File: src/rtl/pico9_uart.sv
// rtl/pico9_uart.sv - pico9 I/O-bus UART with 4-deep TX/RX FIFOs, 8N1 framing
module pico9_uart #(
    parameter int         FIFO_AW  = 2,
    parameter logic [8:0] DIV_INIT = 9'd103
) (
    input  logic       clk,
    input  logic       reset,
    input  logic [2:0] port,
    input  logic       iord,
    input  logic       iowr,
    input  logic [8:0] data_out,
    output logic [8:0] data_in,
    output logic       txd,
    input  logic       rxd
);
    localparam int DEPTH = 1 << FIFO_AW;

    typedef enum logic [1:0] {TX_IDLE, TX_START, TX_DATA, TX_STOP} tx_state_t;
    typedef enum logic [2:0] {RX_IDLE, RX_START, RX_DATA, RX_STOP, RX_BREAK} rx_state_t;

    logic [8:0]       div_q;
    logic [7:0]       tx_mem_q [DEPTH];
    logic [7:0]       rx_mem_q [DEPTH];
    logic [FIFO_AW:0] tx_wp_q, tx_rp_q, rx_wp_q, rx_rp_q;
    logic             tx_ovf_q, frame_err_q, rx_ovr_q;
    logic             tx_ovf_d, frame_err_d, rx_ovr_d;
    tx_state_t        tx_st_q;
    logic [8:0]       tx_cnt_q;
    logic [2:0]       tx_bit_q;
    logic [7:0]       tx_sh_q;
    logic             txd_q;
    rx_state_t        rx_st_q;
    logic [8:0]       rx_cnt_q;
    logic [2:0]       rx_bit_q;
    logic [7:0]       rx_sh_q;
    logic [1:0]       sync_q;

    // Divisor values below 3 are kept as written but timed as 3
    logic [8:0] div_eff;
    assign div_eff = (div_q < 9'd3) ? 9'd3 : div_q;

    logic rx_s;
    assign rx_s = sync_q[1];

    logic tx_empty, tx_full, rx_empty, rx_full, tx_idle;
    assign tx_empty = (tx_wp_q == tx_rp_q);
    assign tx_full  = (tx_wp_q[FIFO_AW] != tx_rp_q[FIFO_AW]) &&
                      (tx_wp_q[FIFO_AW-1:0] == tx_rp_q[FIFO_AW-1:0]);
    assign rx_empty = (rx_wp_q == rx_rp_q);
    assign rx_full  = (rx_wp_q[FIFO_AW] != rx_rp_q[FIFO_AW]) &&
                      (rx_wp_q[FIFO_AW-1:0] == rx_rp_q[FIFO_AW-1:0]);
    assign tx_idle  = tx_empty && (tx_st_q == TX_IDLE);

    // The engine reloads from IDLE or straight out of the last stop-bit clock (no gap)
    logic tx_pop, tx_push_req, tx_push, rx_pop, rx_push_req, rx_push, frame_set, flag_clr;
    assign tx_pop      = !tx_empty && ((tx_st_q == TX_IDLE) ||
                                       (tx_st_q == TX_STOP && tx_cnt_q == 9'd0));
    assign tx_push_req = iowr && (port == 3'd0);
    assign tx_push     = tx_push_req && (!tx_full || tx_pop);
    assign rx_pop      = iord && (port == 3'd0) && !rx_empty;
    assign rx_push_req = (rx_st_q == RX_STOP) && (rx_cnt_q == 9'd0) && rx_s;
    assign rx_push     = rx_push_req && (!rx_full || rx_pop);
    assign frame_set   = (rx_st_q == RX_STOP) && (rx_cnt_q == 9'd0) && !rx_s;
    assign flag_clr    = iowr && (port == 3'd1);

    // Sticky flags: a set in the same cycle as a clear wins
    assign tx_ovf_d    = (tx_ovf_q    & ~(flag_clr & data_out[6])) | (tx_push_req & ~tx_push);
    assign frame_err_d = (frame_err_q & ~(flag_clr & data_out[5])) | frame_set;
    assign rx_ovr_d    = (rx_ovr_q    & ~(flag_clr & data_out[4])) | (rx_push_req & ~rx_push);

    // Zero-latency read mux; port 0 pop happens at the closing edge
    always_comb begin
        data_in = 9'h000;
        if (iord && reset) begin
            case (port)
                3'd0:    data_in = rx_empty ? 9'h100 : {1'b0, rx_mem_q[rx_rp_q[FIFO_AW-1:0]]};
                3'd1:    data_in = {2'b00, tx_ovf_q, frame_err_q, rx_ovr_q,
                                    tx_idle, tx_full, rx_full, rx_empty};
                3'd2:    data_in = div_q;
                default: data_in = 9'h000;
            endcase
        end
    end

    // FIFO storage needs no reset; the pointers define what is valid
    always_ff @(posedge clk) begin
        if (tx_push) tx_mem_q[tx_wp_q[FIFO_AW-1:0]] <= data_out[7:0];
        if (rx_push) rx_mem_q[rx_wp_q[FIFO_AW-1:0]] <= rx_sh_q;
    end

    // Pointers, divisor, sticky flags and the rxd synchroniser
    always_ff @(posedge clk or negedge reset) begin
        if (!reset) begin
            tx_wp_q     <= '0;
            tx_rp_q     <= '0;
            rx_wp_q     <= '0;
            rx_rp_q     <= '0;
            div_q       <= DIV_INIT;
            tx_ovf_q    <= 1'b0;
            frame_err_q <= 1'b0;
            rx_ovr_q    <= 1'b0;
            sync_q      <= 2'b11;
        end else begin
            if (tx_push) tx_wp_q <= tx_wp_q + 1'b1;
            if (tx_pop)  tx_rp_q <= tx_rp_q + 1'b1;
            if (rx_push) rx_wp_q <= rx_wp_q + 1'b1;
            if (rx_pop)  rx_rp_q <= rx_rp_q + 1'b1;
            if (iowr && port == 3'd2) div_q <= data_out;
            tx_ovf_q    <= tx_ovf_d;
            frame_err_q <= frame_err_d;
            rx_ovr_q    <= rx_ovr_d;
            sync_q      <= {sync_q[0], rxd};
        end
    end

    // TX engine: start, 8 data bits LSB first, stop; txd is a registered output
    always_ff @(posedge clk or negedge reset) begin
        if (!reset) begin
            tx_st_q  <= TX_IDLE;
            tx_cnt_q <= 9'd0;
            tx_bit_q <= 3'd0;
            tx_sh_q  <= 8'd0;
            txd_q    <= 1'b1;
        end else begin
            case (tx_st_q)
                TX_IDLE: begin
                    txd_q <= 1'b1;
                    if (tx_pop) begin
                        tx_sh_q  <= tx_mem_q[tx_rp_q[FIFO_AW-1:0]];
                        tx_cnt_q <= div_eff;
                        txd_q    <= 1'b0;
                        tx_st_q  <= TX_START;
                    end
                end
                TX_START: begin
                    if (tx_cnt_q == 9'd0) begin
                        txd_q    <= tx_sh_q[0];
                        tx_sh_q  <= {1'b0, tx_sh_q[7:1]};
                        tx_cnt_q <= div_eff;
                        tx_bit_q <= 3'd0;
                        tx_st_q  <= TX_DATA;
                    end else begin
                        tx_cnt_q <= tx_cnt_q - 9'd1;
                    end
                end
                TX_DATA: begin
                    if (tx_cnt_q == 9'd0) begin
                        tx_cnt_q <= div_eff;
                        if (tx_bit_q == 3'd7) begin
                            txd_q   <= 1'b1;
                            tx_st_q <= TX_STOP;
                        end else begin
                            txd_q    <= tx_sh_q[0];
                            tx_sh_q  <= {1'b0, tx_sh_q[7:1]};
                            tx_bit_q <= tx_bit_q + 3'd1;
                        end
                    end else begin
                        tx_cnt_q <= tx_cnt_q - 9'd1;
                    end
                end
                default: begin
                    if (tx_cnt_q == 9'd0) begin
                        if (tx_pop) begin
                            tx_sh_q  <= tx_mem_q[tx_rp_q[FIFO_AW-1:0]];
                            tx_cnt_q <= div_eff;
                            txd_q    <= 1'b0;
                            tx_st_q  <= TX_START;
                        end else begin
                            tx_st_q <= TX_IDLE;
                        end
                    end else begin
                        tx_cnt_q <= tx_cnt_q - 9'd1;
                    end
                end
            endcase
        end
    end

    assign txd = txd_q;

    // RX engine: half-bit start qualify, mid-bit sampling, break wait after a bad stop
    always_ff @(posedge clk or negedge reset) begin
        if (!reset) begin
            rx_st_q  <= RX_IDLE;
            rx_cnt_q <= 9'd0;
            rx_bit_q <= 3'd0;
            rx_sh_q  <= 8'd0;
        end else begin
            case (rx_st_q)
                RX_IDLE: begin
                    if (!rx_s) begin
                        rx_cnt_q <= {1'b0, div_eff[8:1]} - 9'd1;
                        rx_st_q  <= RX_START;
                    end
                end
                RX_START: begin
                    if (rx_cnt_q == 9'd0) begin
                        rx_cnt_q <= div_eff;
                        rx_bit_q <= 3'd0;
                        rx_st_q  <= rx_s ? RX_IDLE : RX_DATA;
                    end else begin
                        rx_cnt_q <= rx_cnt_q - 9'd1;
                    end
                end
                RX_DATA: begin
                    if (rx_cnt_q == 9'd0) begin
                        rx_sh_q  <= {rx_s, rx_sh_q[7:1]};
                        rx_cnt_q <= div_eff;
                        rx_bit_q <= rx_bit_q + 3'd1;
                        if (rx_bit_q == 3'd7) rx_st_q <= RX_STOP;
                    end else begin
                        rx_cnt_q <= rx_cnt_q - 9'd1;
                    end
                end
                RX_STOP: begin
                    if (rx_cnt_q == 9'd0) begin
                        rx_st_q <= rx_s ? RX_IDLE : RX_BREAK;
                    end else begin
                        rx_cnt_q <= rx_cnt_q - 9'd1;
                    end
                end
                RX_BREAK: begin
                    if (rx_s) rx_st_q <= RX_IDLE;
                end
                default: rx_st_q <= RX_IDLE;
            endcase
        end
    end
endmodule

File: config.mk
export PLATFORM = asap7
export DESIGN_NAME = pico9_uart
export DESIGN_NICKNAME = d
export VERILOG_FILES = /design/src/rtl/pico9_uart.sv
export SDC_FILE = /design/constraint.sdc
export NUM_CORES = 1
export LEC_CHECK = 0
export ABC_AREA = 1
export BUFFER_PORTS_ARGS = -buffer_cell BUFx2_ASAP7_75t_R
export CORE_MARGIN = 1.2
export CORE_UTILIZATION = 50
export CORNER = BC
export CTS_BUF_LIST = BUFx8_ASAP7_75t_R BUFx16f_ASAP7_75t_R
export CTS_CLUSTER_DIAMETER = 40
export CTS_CLUSTER_SIZE = 28
export DETAILED_ROUTE_END_ITERATION = 8
export PLACE_DENSITY = 0.75
export SLEW_MARGIN = 20
export SYNTH_ARGS = -nofsm -noshare
export SYNTH_HDL_FRONTEND = slang
export SYNTH_SLANG_ARGS = --single-unit
export TNS_END_PERCENT = 30
File: constraint.sdc
# times in ps, capacitances in fF
create_clock -name clk -period 350 [get_ports clk]
set_input_delay 70 -clock clk [delete_from_list [all_inputs] [get_ports clk]]
set_output_delay 70 -clock clk [all_outputs]
set_load 3 [all_outputs]
After elaboration in Yosys (flattened, before gate mapping)

Memory sizes are Yosys's and may differ from the RTL's.
Index checks and enable logic that the tools add are counted.

Output and inout bits: 10
Memories: 2
Memory bits (writable): 64
Bits in registers: 72
Word-level logic and storage cells: 171
Bits of input ports: 17

Bitwise logic cells: 16
Mux-type cells: 52
Order comparisons: 1
Reduce and logical (&&, ||, !) cells: 44
Add/subtract/negate cells: 9
Eq/ne operators: 29

Memories:

| memory   | words | width | read ports | clocked after memory_dff | write ports | line | text |
|---|---|---|---|---|---|---|---|
| rx_mem_q | 4     | 8     | 1          | 0                        | 1           | 23   | `logic [7:0] rx_mem_q [DEPTH];` |
| tx_mem_q | 4     | 8     | 1          | 0                        | 1           | 22   | `logic [7:0] tx_mem_q [DEPTH];` |

Operator list:

| kind                                                       | count |
|---|---|
| 2-to-1 mux 9 bit                                           | 9 |
| case mux 9 bit (3 select lines)                            | 2 |
| 2-to-1 mux 8 bit                                           | 5 |
| 2-to-1 mux 3 bit                                           | 12 |
| case mux 8 bit (3 select lines)                            | 1 |
| inequality test 2 bit, second input constant               | 11 |
| adder 3 x 1 -> 3 bit, second input constant                | 6 |
| logical NOT 9 bit                                          | 2 |
| case mux 9 bit (2 select lines)                            | 1 |
| subtractor 9 x 1 -> 9 bit, second input constant           | 2 |
| logical AND 1 bit                                          | 16 |
| case mux 3 bit (5 select lines)                            | 1 |
| 2-to-1 mux 2 bit                                           | 6 |
| case mux 3 bit (2 select lines)                            | 2 |
| AND reduction 4 bit                                        | 3 |
| 2-to-1 mux 1 bit                                           | 11 |
| equality test 3 x 2 -> 1 bit, second input constant        | 3 |
| equality test 3 bit, second input constant                 | 3 |
| less-than comparator 9 x 2 -> 1 bit, second input constant | 1 |
| subtractor 8 x 1 -> 9 bit, second input constant           | 1 |
| bitwise AND 1 bit                                          | 8 |
| equality test 3 x 1 -> 1 bit, second input constant        | 2 |
| equality test 3 bit                                        | 2 |
| logical NOT 3 bit                                          | 2 |
| other kinds (20)                                           | 39 |

Depth between registers and ports, before layout

Gate-level depths: netlist of the first run.

Word-level depth: 9
Depth in mapped cells: 11
Mapped depth without buffers: 9

Worst setup path before layout of the first run

No wires, ideal clock.

Path type: in2out
From: input port[2]
To: output data_in[0]
Data required time: 280.0 ps
Slack: 103.1 ps
Path buffers: 0
Stages on the path: 5
Arrival time: 176.9 ps
Path through: INVx1 AND3x1 AND2x2 OA21x2 OA211x2

Word-level cells in the longest chain between the ends: 3
Elaborated cells between the ends (all ways): 5
Classes of those cells: eq/ne: 2; mux: 2; reduce/logical: 1

RTL lines:

| item                                                 | line | text |
|---|---|---|
| start, declared                                      | 8    | `input logic [2:0] port,` |
| equality test 3 x 2 -> 1 bit (tied with other cells) | 75   | `case (port)` |
| case mux 9 bit (3 select lines) *                    | 75   |  |
| 2-to-1 mux 9 bit *                                   | 74   | `if (iord && reset) begin` |
| end, declared                                        | 12   | `output logic [8:0] data_in,` |

Mark *: on every way between the ends. The rest lies on a longest branch, timed or not.

Final worst setup path of the first run

From: register rx_wp_q[0]
To: output data_in[7]

Word-level cells in the longest chain between the ends: 4

RTL lines:

| item                            | line | text |
|---|---|---|
| start, declared                 | 24   | `logic [FIFO_AW:0] tx_wp_q, tx_rp_q, rx_wp_q, rx_rp_q;` |
| start signal, assigned          | 106  | `if (rx_push) rx_wp_q <= rx_wp_q + 1'b1;` |
| equality test 3 bit             | 49   | `assign rx_empty = (rx_wp_q == rx_rp_q);` |
| 2-to-1 mux 9 bit                | 76   | `3'd0: data_in = rx_empty ? 9'h100 : {1'b0, rx_mem_q[rx_rp_q[FIFO_AW-1:0]]};` |
| case mux 9 bit (3 select lines) | 75   |  |
| 2-to-1 mux 9 bit                | 74   |  |

No other way between the ends.

==> results of run 1 <==
[per-stage QoR]
step | cells | util, % | setup WS, ps | instance area (um2)
CTS | 1096 | 56.6 | 16.8 | 131
global route | 1096 | 56.6 | 12.6 | 131
global placement | 1064 | 53.3 | 67.2 | 124
finish | 1096 | 56.6 | 16.6 | 131
floorplan | 966 | - | 103 | 122
detailed placement | 1064 | 53.3 | 65.0 | 124
[cell usage in the layout (no fill, tap or decap), drive strengths merged, types with 10 or more instances in the layout]
cell type / n
INV: 133
OAI21: 110
NAND2: 111
OA211: 15
TIEHI: 72
NOR2: 51
DFFHQN: 64
AOI21: 30
AO22: 11
BUF: 55
OA21: 34
NAND3: 19
AND2: 35
XOR2: 21
AND3: 24
DFFASRHQN: 72
AOI22: 10
AO21: 80
[cell families after synthesis]
kind of cell	synth area share, %
simple gates	20.6
flops	38.6
buf+inv	8.39
compound gates	28.4
xor+xnor	3.92
other cells	0.0368
[metal layers]
layer / vias up / global-route usage, % / wire length, um
M7: - / 0 / 0
M1: 3013 / - / -
M4: 30 / 2.12 / 223
M5: 0 / 1.49 / 23
M3: 451 / 16.4 / 1090
M2: 4510 / 22.9 / 927
M6: 0 / 0 / 0
[power by group through the flow]
stage | combinational (mW) | clock (mW) | sequential [mW]
finish | 1.48 | 0.819 | 1.01
global route | 1.54 | 0.842 | 1.03
CTS | 1.47 | 0.824 | 1.01
detailed placement | 1.47 | 0 | 1.03
global placement | 1.46 | 0 | 1.02
floorplan | 1.38 | 0 | 0.978
[final cells by class]
type                            count  share of cell area (%)
Multi-Input combinational cell    585                    48.0
Sequential cell                   136                    35.0
Clock buffer                       19                    4.42
Inverter                          123                    4.12
Tap cell                          112                    2.49
Tie cell                           72                    2.40
Timing Repair Buffer               36                    2.15
Clock inverter                     13                    1.49
[how the worst max path moves through the flow]
| stage | from | end | slack [ps] | cells past startpoint |
|---|---|---|---|---|
| 2_1_floorplan | port[2] | data_in[0] | 103 | 5 |
| 3_3_place_gp | port[2] | data_in[0] | 67 | 6 |
| 3_5_place_dp | port[2] | data_in[2] | 65 | 6 |
| 4_1_cts | rx_wp_q[0]$_DFFE_PN0P_ | data_in[7] | 17 | 7 |
| 5_1_grt | rx_wp_q[0]$_DFFE_PN0P_ | data_in[5] | 13 | 7 |
| 6_report | rx_wp_q[0]$_DFFE_PN0P_ | data_in[7] | 17 | 7 |
[Yosys cell counts, types with 2 or more instances]
cell type	n	area (um2)
AOI22x1	10	1.46
XOR2x2	21	3.37
AO21x1	80	7.00
NOR2x2	5	0.729
OA22x2	8	1.17
BUFx12f	3	0.787
AO32x1	4	0.467
DFFHQNx1	64	18.7
BUFx3	7	0.612
OAI21x1	110	12.8
BUFx2	36	2.62
NAND2x2	8	1.17
NOR2x1	46	4.02
NAND2x1	103	9.01
OA211x2	15	1.75
AND3x1	24	2.10
AO22x1	11	1.44
NOR3x1	2	0.321
AND2x4	3	0.437
AOI21x1	30	3.50
AOI211x1	3	0.525
DFFASRHQNx1	72	27.3
XNOR2x2	7	1.12
BUFx6f	3	0.437
AND2x2	32	2.80
INVx1	122	5.34
OR2x2	5	0.437
OA21x2	34	3.47
NAND3x1	19	3.05
[registers in the layout (all words and copies together) (netlist names), 8 cells and up]
register and flops:
tx_cnt_q 9, rx_cnt_q 9, tx_mem_q 32, tx_sh_q 8, div_q 9, rx_sh_q 8, rx_mem_q 32
==> flow_summary.ini, run 1 <==
[clock_tree]
post_cts_sizing = 0
clock_latency_reported_for_the_late_side_of_the_worst_skew_pair_ps = 59
post_cts.repair.setup_buffers = 0
cts_max_path_buffers = 2
cts-buffers-inserted = 17
tritoncts_num_sinks = 136
cts_max_level = 4
clk_root_buffer_cell = BUFx8
tritoncts = built
cts.reportedPaths.clkPinSlew_ps = 10
holdBufCountCts = 0

[route]
post_drt_wl_per_cell_um = 2.06
drt_first_pass_iters = 3
wl_um = 2260
route.detailed.drc = 0
detailedRoute.firstIterationViolations = 169
route.detailed.vias_per_inst = 7.30
drt.antenna.violating_nets = 0
dr_total_vias = 8004

[sta]
worst_hold_slack_ps = 10.6
timing.final.hold_violations = 0
timing_max_transition_violations_final = 0
slew-limit-headroom_pct = 54.1
final-setup-viol-count = 0
finalSetupTns_ps = 0
rsz0062_at_grt = no
achievable-frequency_ghz = 3.00
skew_ps = 4.90
finalCritPeriodShare_pct = 95.3
finalWorstPathRequiredPeriod_ps = 333
tightest_slew_ps = 147

[placement]
port-buffer-count = 26
gp_congestion = 0.576
dp_hpwl_um = 1600

[critical_path]
arrival_ps = 263
setup_slack_of_the_worst_register_to_register_path_ps = 70
critPathBufInv = 1
worst_r2r_path_depth = 8
cpPeakStageDelay_ps = 60
setup.worst_path.end_class = output port
critPathRequiredTime_ps = 280
crit_path_cell_trace = XOR2x2, NOR2x2, NAND2x1, AND2x2, OA21x2, OA211x2, BUFx2
cp_max_fo = 10
timing.setup.critical_path_class = reg2out
critical_path.reg2reg.startpoint = rx_cnt_q[5]$_DFFE_PN0P_
critical_path.reg2reg.endpoint = rx_wp_q[1]$_DFFE_PN0P_
crit_family = flip-flops
worst_setup_path_start_kind = register
cp_slowest_cell = DFFASRHQNx1

[finish]
final.fill_count = 1163
multi_input_area_um2 = 63.0
final_layout_size_suffix_gt1_share_pct = 21.1
antenna-diode-count = 0
register_cell_area_after_layout_um2 = 46.0
syn_to_final_growth_pct = 10.4
numnets_final = 988

[synth]
commonest_register_cell_after_synthesis = DFFASRHQNx1
library_cells_used_by_synthesis = 37
netlist_instances = 895
synth.cell_area_um2 = 119
synth_sequential_area_ratio_pct = 38.6
async_reset_ff_share_pct = 52.9
synth_area_per_cell_um2 = 0.133
synth_seq_cells = 136
ys.warnings.count = 1

[power]
power.ir.vdd_worst_v = 0.00706
seqPwrFrac_pct = 30.6
internal_power_mw = 1.98
power_mw = 3.31
power_frac_comb_pct = 44.7
power_switching_share_pct = 40.2
cellLeakagePower_nw = 74.2
power_density_nw_per_um2 = 25200
clockPowerShare_pct = 24.7
switchingPower_mw = 1.33

[hold_path]
holdPathStages = 1
timing.hold.worst_endpoint = sync_q[0]$_DFF_PN1_
timing.hold.worst.class = in2reg
hold_path_startpoint = rxd

[die]
rows = 56
die_height_um = 17.8
coreArea_um2 = 232
horizontal_die_dimension_um = 17.8
initial_core_util_pct = 51.3
dieArea_um2 = 318
pin_count = 27

[grt]
grt_usage_pct = 8.75
global_route_wire_length_before_repair_um = 3660
grt_start_max_net_pins = 66
globalRouteOverflowTotal = 0
first_global_vias = 7103

[flow_run]
maxCapViolCount = 0

[outcome]
outcome = finished, final reports clean
(Power assumes the default switching activity.)
==> run 2, diff against run 1 <==
--- a/config.mk
+++ b/config.mk
@@ -10,11 +10,12 @@
 export CORE_MARGIN = 1.2
 export CORE_UTILIZATION = 50
 export CORNER = BC
-export CTS_BUF_LIST = BUFx8_ASAP7_75t_R BUFx16f_ASAP7_75t_R
+export CTS_BUF_LIST = BUFx16f_ASAP7_75t_R
 export CTS_CLUSTER_DIAMETER = 40
 export CTS_CLUSTER_SIZE = 28
 export DETAILED_ROUTE_END_ITERATION = 8
 export PLACE_DENSITY = 0.75
+export SETUP_SLACK_MARGIN = 50.0
 export SLEW_MARGIN = 20
 export SYNTH_ARGS = -nofsm -noshare
 export SYNTH_HDL_FRONTEND = slang
==> flow_summary.ini, run 2 (synthesis gave the netlist of run 1 again) <==
[outcome]
outcome = finished, final reports clean

[route]
route.detailed.vias_per_inst = 7.28
wl_um = 2280
route.detailed.drc = 0
post_drt_wl_per_cell_um = 2.06
dr_total_vias = 8047
drt_first_pass_iters = 4
m4_length_um = 231
wl_m3_um = 1090
m2_length_um = 927
drt.antenna.violating_nets = 0
detailedRoute.firstIterationViolations = 171

[clock_tree]
cts.reportedPaths.clkPinSlew_ps = 10
clock_latency_reported_for_the_late_side_of_the_worst_skew_pair_ps = 49
tritoncts = built
holdBufCountCts = 0
tritoncts_num_sinks = 136
cts_max_level = 4
cts-buffers-inserted = 17
cts_max_path_buffers = 2
clk_root_buffer_cell = BUFx16f

[sta]
final-setup-viol-count = 0
slew-limit-headroom_pct = 54.8
finalWorstPathRequiredPeriod_ps = 300
timing_max_transition_violations_final = 0
achievable-frequency_ghz = 3.34
worst_hold_slack_ps = 22.1
finalCritPeriodShare_pct = 85.6
rsz0062_at_grt = yes
finalSetupTns_ps = 0
timing.final.hold_violations = 0
skew_ps = 5.49
tightest_slew_ps = 145

[finish]
final_layout_size_suffix_gt1_share_pct = 22.2
mostFrequentLayoutCell = INVx1
register_cell_area_after_layout_um2 = 46.0
antenna-diode-count = 0
numnets_final = 998
multi_input_area_um2 = 63.2
final.fill_count = 1150
syn_to_final_growth_pct = 11.8
most-common-layout-cells = 121 x INVx1, 110 x OAI21x1, 103 x NAND2x1, 80 x AO21x1

[die]
horizontal_die_dimension_um = 17.8
initial_core_util_pct = 51.3
rows = 56
coreArea_um2 = 232
die_height_um = 17.8
dieArea_um2 = 318
pin_count = 27

[placement]
dp_hpwl_um = 1600
gp_congestion = 0.576
port-buffer-count = 26

[flow_run]
maxCapViolCount = 0

[critical_path]
setup.worst_path.end_class = output port
timing.critical_path.to = data_in[7]
cp_max_fo = 8
critical_path.reg2reg.startpoint = rx_cnt_q[5]$_DFFE_PN0P_
timing.setup.critical_path_class = reg2out
critPathLaunch = rx_rp_q[0]$_DFFE_PN0P_
worst_setup_path_start_kind = register
critical_path.reg2reg.endpoint = rx_wp_q[1]$_DFFE_PN0P_
worst_r2r_path_depth = 8
setup_slack_of_the_worst_register_to_register_path_ps = 68
critPathRequiredTime_ps = 280
arrival_ps = 230

[power]
cellLeakagePower_nw = 76.3
power_switching_share_pct = 40.1
seqPwrFrac_pct = 30.0
internal_power_mw = 2.00
switchingPower_mw = 1.34
power.ir.vdd_worst_v = 0.00777
power_density_nw_per_um2 = 25100
clockPowerShare_pct = 24.4
power_frac_comb_pct = 45.6

[grt]
grt_usage_pct = 8.79
global_route_wire_length_before_repair_um = 3680
grt_start_max_net_pins = 66
first_global_vias = 7149
globalRouteOverflowTotal = 0

[hold_path]
timing.hold.worst.class = in2reg
==> run 2: layer usage <==
metal	vias to the layer above	share of wire, %	GRT usage, %
M7	-	0	0
M6	0	0	0
M2	4510	41	22.6
M5	2	1.1	1.49
M1	3033	-	-
M3	469	48	16.6
M4	33	10	2.37
==> run 2: how the worst min path moves through the flow <==
stage | start | to | cells past startpoint
after global placement | sync_q[0]$_DFF_PN1_ | sync_q[1]$_DFF_PN1_ | 1
after floorplan | sync_q[0]$_DFF_PN1_ | sync_q[1]$_DFF_PN1_ | 1
after global routing | rxd | sync_q[0]$_DFF_PN1_ | 1
after CTS | rxd | sync_q[0]$_DFF_PN1_ | 1
after detailed placement | sync_q[0]$_DFF_PN1_ | sync_q[1]$_DFF_PN1_ | 1
final | rxd | sync_q[0]$_DFF_PN1_ | 1
==> run 2: power by group through the flow <==
stage / logic (mW) / registers, mW / clock network (mW)
after floorplan: 1.38 / 0.978 / 0
after global placement: 1.46 / 1.02 / 0
after detailed placement: 1.47 / 1.03 / 0
after CTS: 1.50 / 1.01 / 0.819
after global routing: 1.59 / 1.02 / 0.838
final: 1.52 / 1.00 / 0.815
==> run 2: timing repair <==
item	CTS	global route
gates resized for setup	9	13
setup buffers	7	3
endpoints found under the hold margin	0	0
pin swaps	1	8
endpoints found under the setup margin	8	8
==> run 2: layout make-up <==
| class | count | share of cell area (%) |
|---|---|---|
| tap | 112 | 2.46 |
| inverter | 123 | 4.08 |
| timing repair buffer | 46 | 3.22 |
| clock inverter | 14 | 1.51 |
| tie | 72 | 2.37 |
| clock buffer | 18 | 4.34 |
| multi-input combinational | 585 | 47.5 |
| sequential | 136 | 34.5 |
==> run 2: critical path, cell delays in order (launching register included) <==
cell and delay (ps):
DFFASRHQNx1 54, XOR2x2 32, NOR2x2 10, NAND2x1 12
AND2x4 19, OA21x2 17, OA211x2 20, BUFx6f 13
==> run 2: through the flow <==
step | power, mW | cells | instance area (um2) | setup slack [ps] | utilization, %
final | 3.34 | 1106 | 133 | 50.2 | 57.4
after global routing | 3.44 | 1106 | 133 | 46.2 | 57.4
after CTS | 3.33 | 1103 | 132 | 48.5 | 57.0
after detailed placement | 2.49 | 1064 | 124 | 65.0 | 53.3
after global placement | 2.48 | 1064 | 124 | 67.2 | 53.3
after floorplan | 2.36 | 966 | 122 | 103 | -
==> run 3, diff against run 2 <==
--- a/config.mk
+++ b/config.mk
@@ -7,6 +7,7 @@
 export LEC_CHECK = 0
 export ABC_AREA = 1
 export BUFFER_PORTS_ARGS = -buffer_cell BUFx2_ASAP7_75t_R
+export CORE_ASPECT_RATIO = 0.8
 export CORE_MARGIN = 1.2
 export CORE_UTILIZATION = 50
 export CORNER = BC
==> flow_summary.ini, run 3 (synthesis gave the netlist of run 1 again) <==
[sta]
final-setup-viol-count = 0
timing.final.hold_violations = 0
achievable-frequency_ghz = 3.37
finalCritPeriodShare_pct = 84.7
finalSetupTns_ps = 0
skew_ps = 5.45
slew-limit-headroom_pct = 50.9
rsz0062_at_grt = yes
tightest_slew_ps = 157
finalWorstPathRequiredPeriod_ps = 296
timing_max_transition_violations_final = 0

[route]
detailedRoute.firstIterationViolations = 171
route.detailed.vias_per_inst = 7.23
route.detailed.drc = 0
drt.antenna.violating_nets = 0
post_drt_wl_per_cell_um = 2.07
wl_um = 2260
dr_total_vias = 7897
drt_first_pass_iters = 3

[placement]
port-buffer-count = 26
dp_hpwl_um = 1630
placed_cells = 1052
gp_congestion = 0.561

[die]
dieArea_um2 = 318
die_height_um = 16.2
rows = 50
pin_count = 27
coreArea_um2 = 232
horizontal_die_dimension_um = 19.6
initial_core_util_pct = 51.3

[hold_path]
timing.hold.worst.class = in2reg
holdPathStages = 1
hold_path_startpoint = rxd
timing.hold.worst_endpoint = sync_q[0]$_DFF_PN1_

[critical_path]
cpPeakStageDelay_ps = 45
critical_path.reg2reg.endpoint = rx_mem_q[0][2]$_DFFE_PP_
worst_r2r_path_depth = 8
timing.setup.critical_path_class = reg2out
arrival_ps = 226
setup.worst_path.end_class = output port
critPathRequiredTime_ps = 280
setup_slack_of_the_worst_register_to_register_path_ps = 76
crit_path_cell_trace = BUFx3, INVx2, NOR2x2, AO22x1, OA21x2, OA211x2, BUFx2
cp_max_fo = 8
critical_path.reg2reg.startpoint = rx_cnt_q[4]$_DFFE_PN0P_
worst_setup_path_start_kind = register
cp_slowest_cell = DFFASRHQNx1

[clock_tree]
cts_max_path_buffers = 2
holdBufCountCts = 0
clk_root_buffer_cell = BUFx16f
cts_max_level = 4
tritoncts_num_sinks = 136
cts-buffers-inserted = 17
tritoncts = built
cts.reportedPaths.clkPinSlew_ps = 10
clock_latency_reported_for_the_late_side_of_the_worst_skew_pair_ps = 47

[flow_run]
maxCapViolCount = 0

[finish]
utilization_pct = 56.4
most-common-layout-cells = 124 x INVx1, 110 x OAI21x1, 103 x NAND2x1, 80 x AO21x1
mostFrequentLayoutCell = INVx1
antenna-diode-count = 0
numnets_final = 996
syn_to_final_growth_pct = 9.99
final_layout_size_suffix_gt1_share_pct = 21.8
layout.cells.non_filler = 1092

[grt]
m3_usage_in_global_routing_pct = 15.3
global_route_wire_length_before_repair_um = 3620
globalRouteOverflowTotal = 0
grt_start_max_net_pins = 66
grt_usage_pct = 8.88
grt.m4_usage_pct = 3.09
grt_busiest_layer = M2
first_global_vias = 6967
m2_usage_pct = 23.5

[power]
power_density_nw_per_um2 = 25000
cellLeakagePower_nw = 74.6
power_mw = 3.28
power.ir.vdd_worst_v = 0.00738

[outcome]
outcome = finished, final reports clean
-- run 3: cell types whose count changed in the layout (fill, tap and decap cells not counted), sizes merged --
cell | before | now
CKINVDC | 3 | 0
BUF | 64 | 61
INV | 134 | 138
-- run 3: cell type report --
cell class,instances,area (um2)
fillers,1195,101
multi-input cells,585,63.2
repair buffers,44,3.65
flip-flops and latches,136,46.0
clock inverters,15,1.15
tie cells,72,3.15
well taps,100,2.92
inverters,123,5.42
clock buffers,17,5.45
-- run 3: what timing repair did --
item	4_1_cts	5_1_grt
pin swaps	1	0
setup endpoints to repair	8	6
gates resized for setup	6	0
setup buffers	7	1
cloned	0	0
-- run 3: power by group --
group	internal, mW	total [mW]	switching [mW]
Clock	0.464	0.759	0.295
Sequential	0.838	1.00	0.163
Combinational	0.665	1.52	0.853
Total	1.97	3.28	1.31
-- run 3: how the worst max path moves through the flow --
stage                                 from          to  slack [ps]  cells past startpoint
finish              rx_rp_q[0]$_DFFE_PN0P_  data_in[0]          54                      7
global route        rx_rp_q[0]$_DFFE_PN0P_  data_in[0]          48                      7
CTS                 tx_wp_q[0]$_DFFE_PN0P_  data_in[3]          49                      6
detailed placement                 port[2]  data_in[0]          66                      7
global placement                   port[2]  data_in[4]          68                      7
floorplan                          port[2]  data_in[0]         103                      5
-- run 3: worst max-delay path, delay by kind of cell, from the launching register on --
kind,cells,cell delay (ps)
AND/OR/NAND/NOR,1,16
flip-flops,1,45
buffers and inverters,3,54
AO/OA/AOI/OAI,3,62
-- run 3: through the flow --
step | setup slack, ps | area, um2 | hold slack (ps)
after global placement | 67.8 | 123 | 31.1
after detailed placement | 65.5 | 123 | 31.1
after floorplan | 103 | 122 | 30.8
after global routing | 47.8 | 131 | 21.0
final | 53.6 | 131 | 22.5
after CTS | 49.0 | 131 | 22.1
-- run 3: metal layers --
layer  routed length (um)  up-vias
M7                      0        -
M6                      0        0
M5                     37        0
M4                    236       29
M3                   1010      403
M2                    972     4436
M1                      -     3029
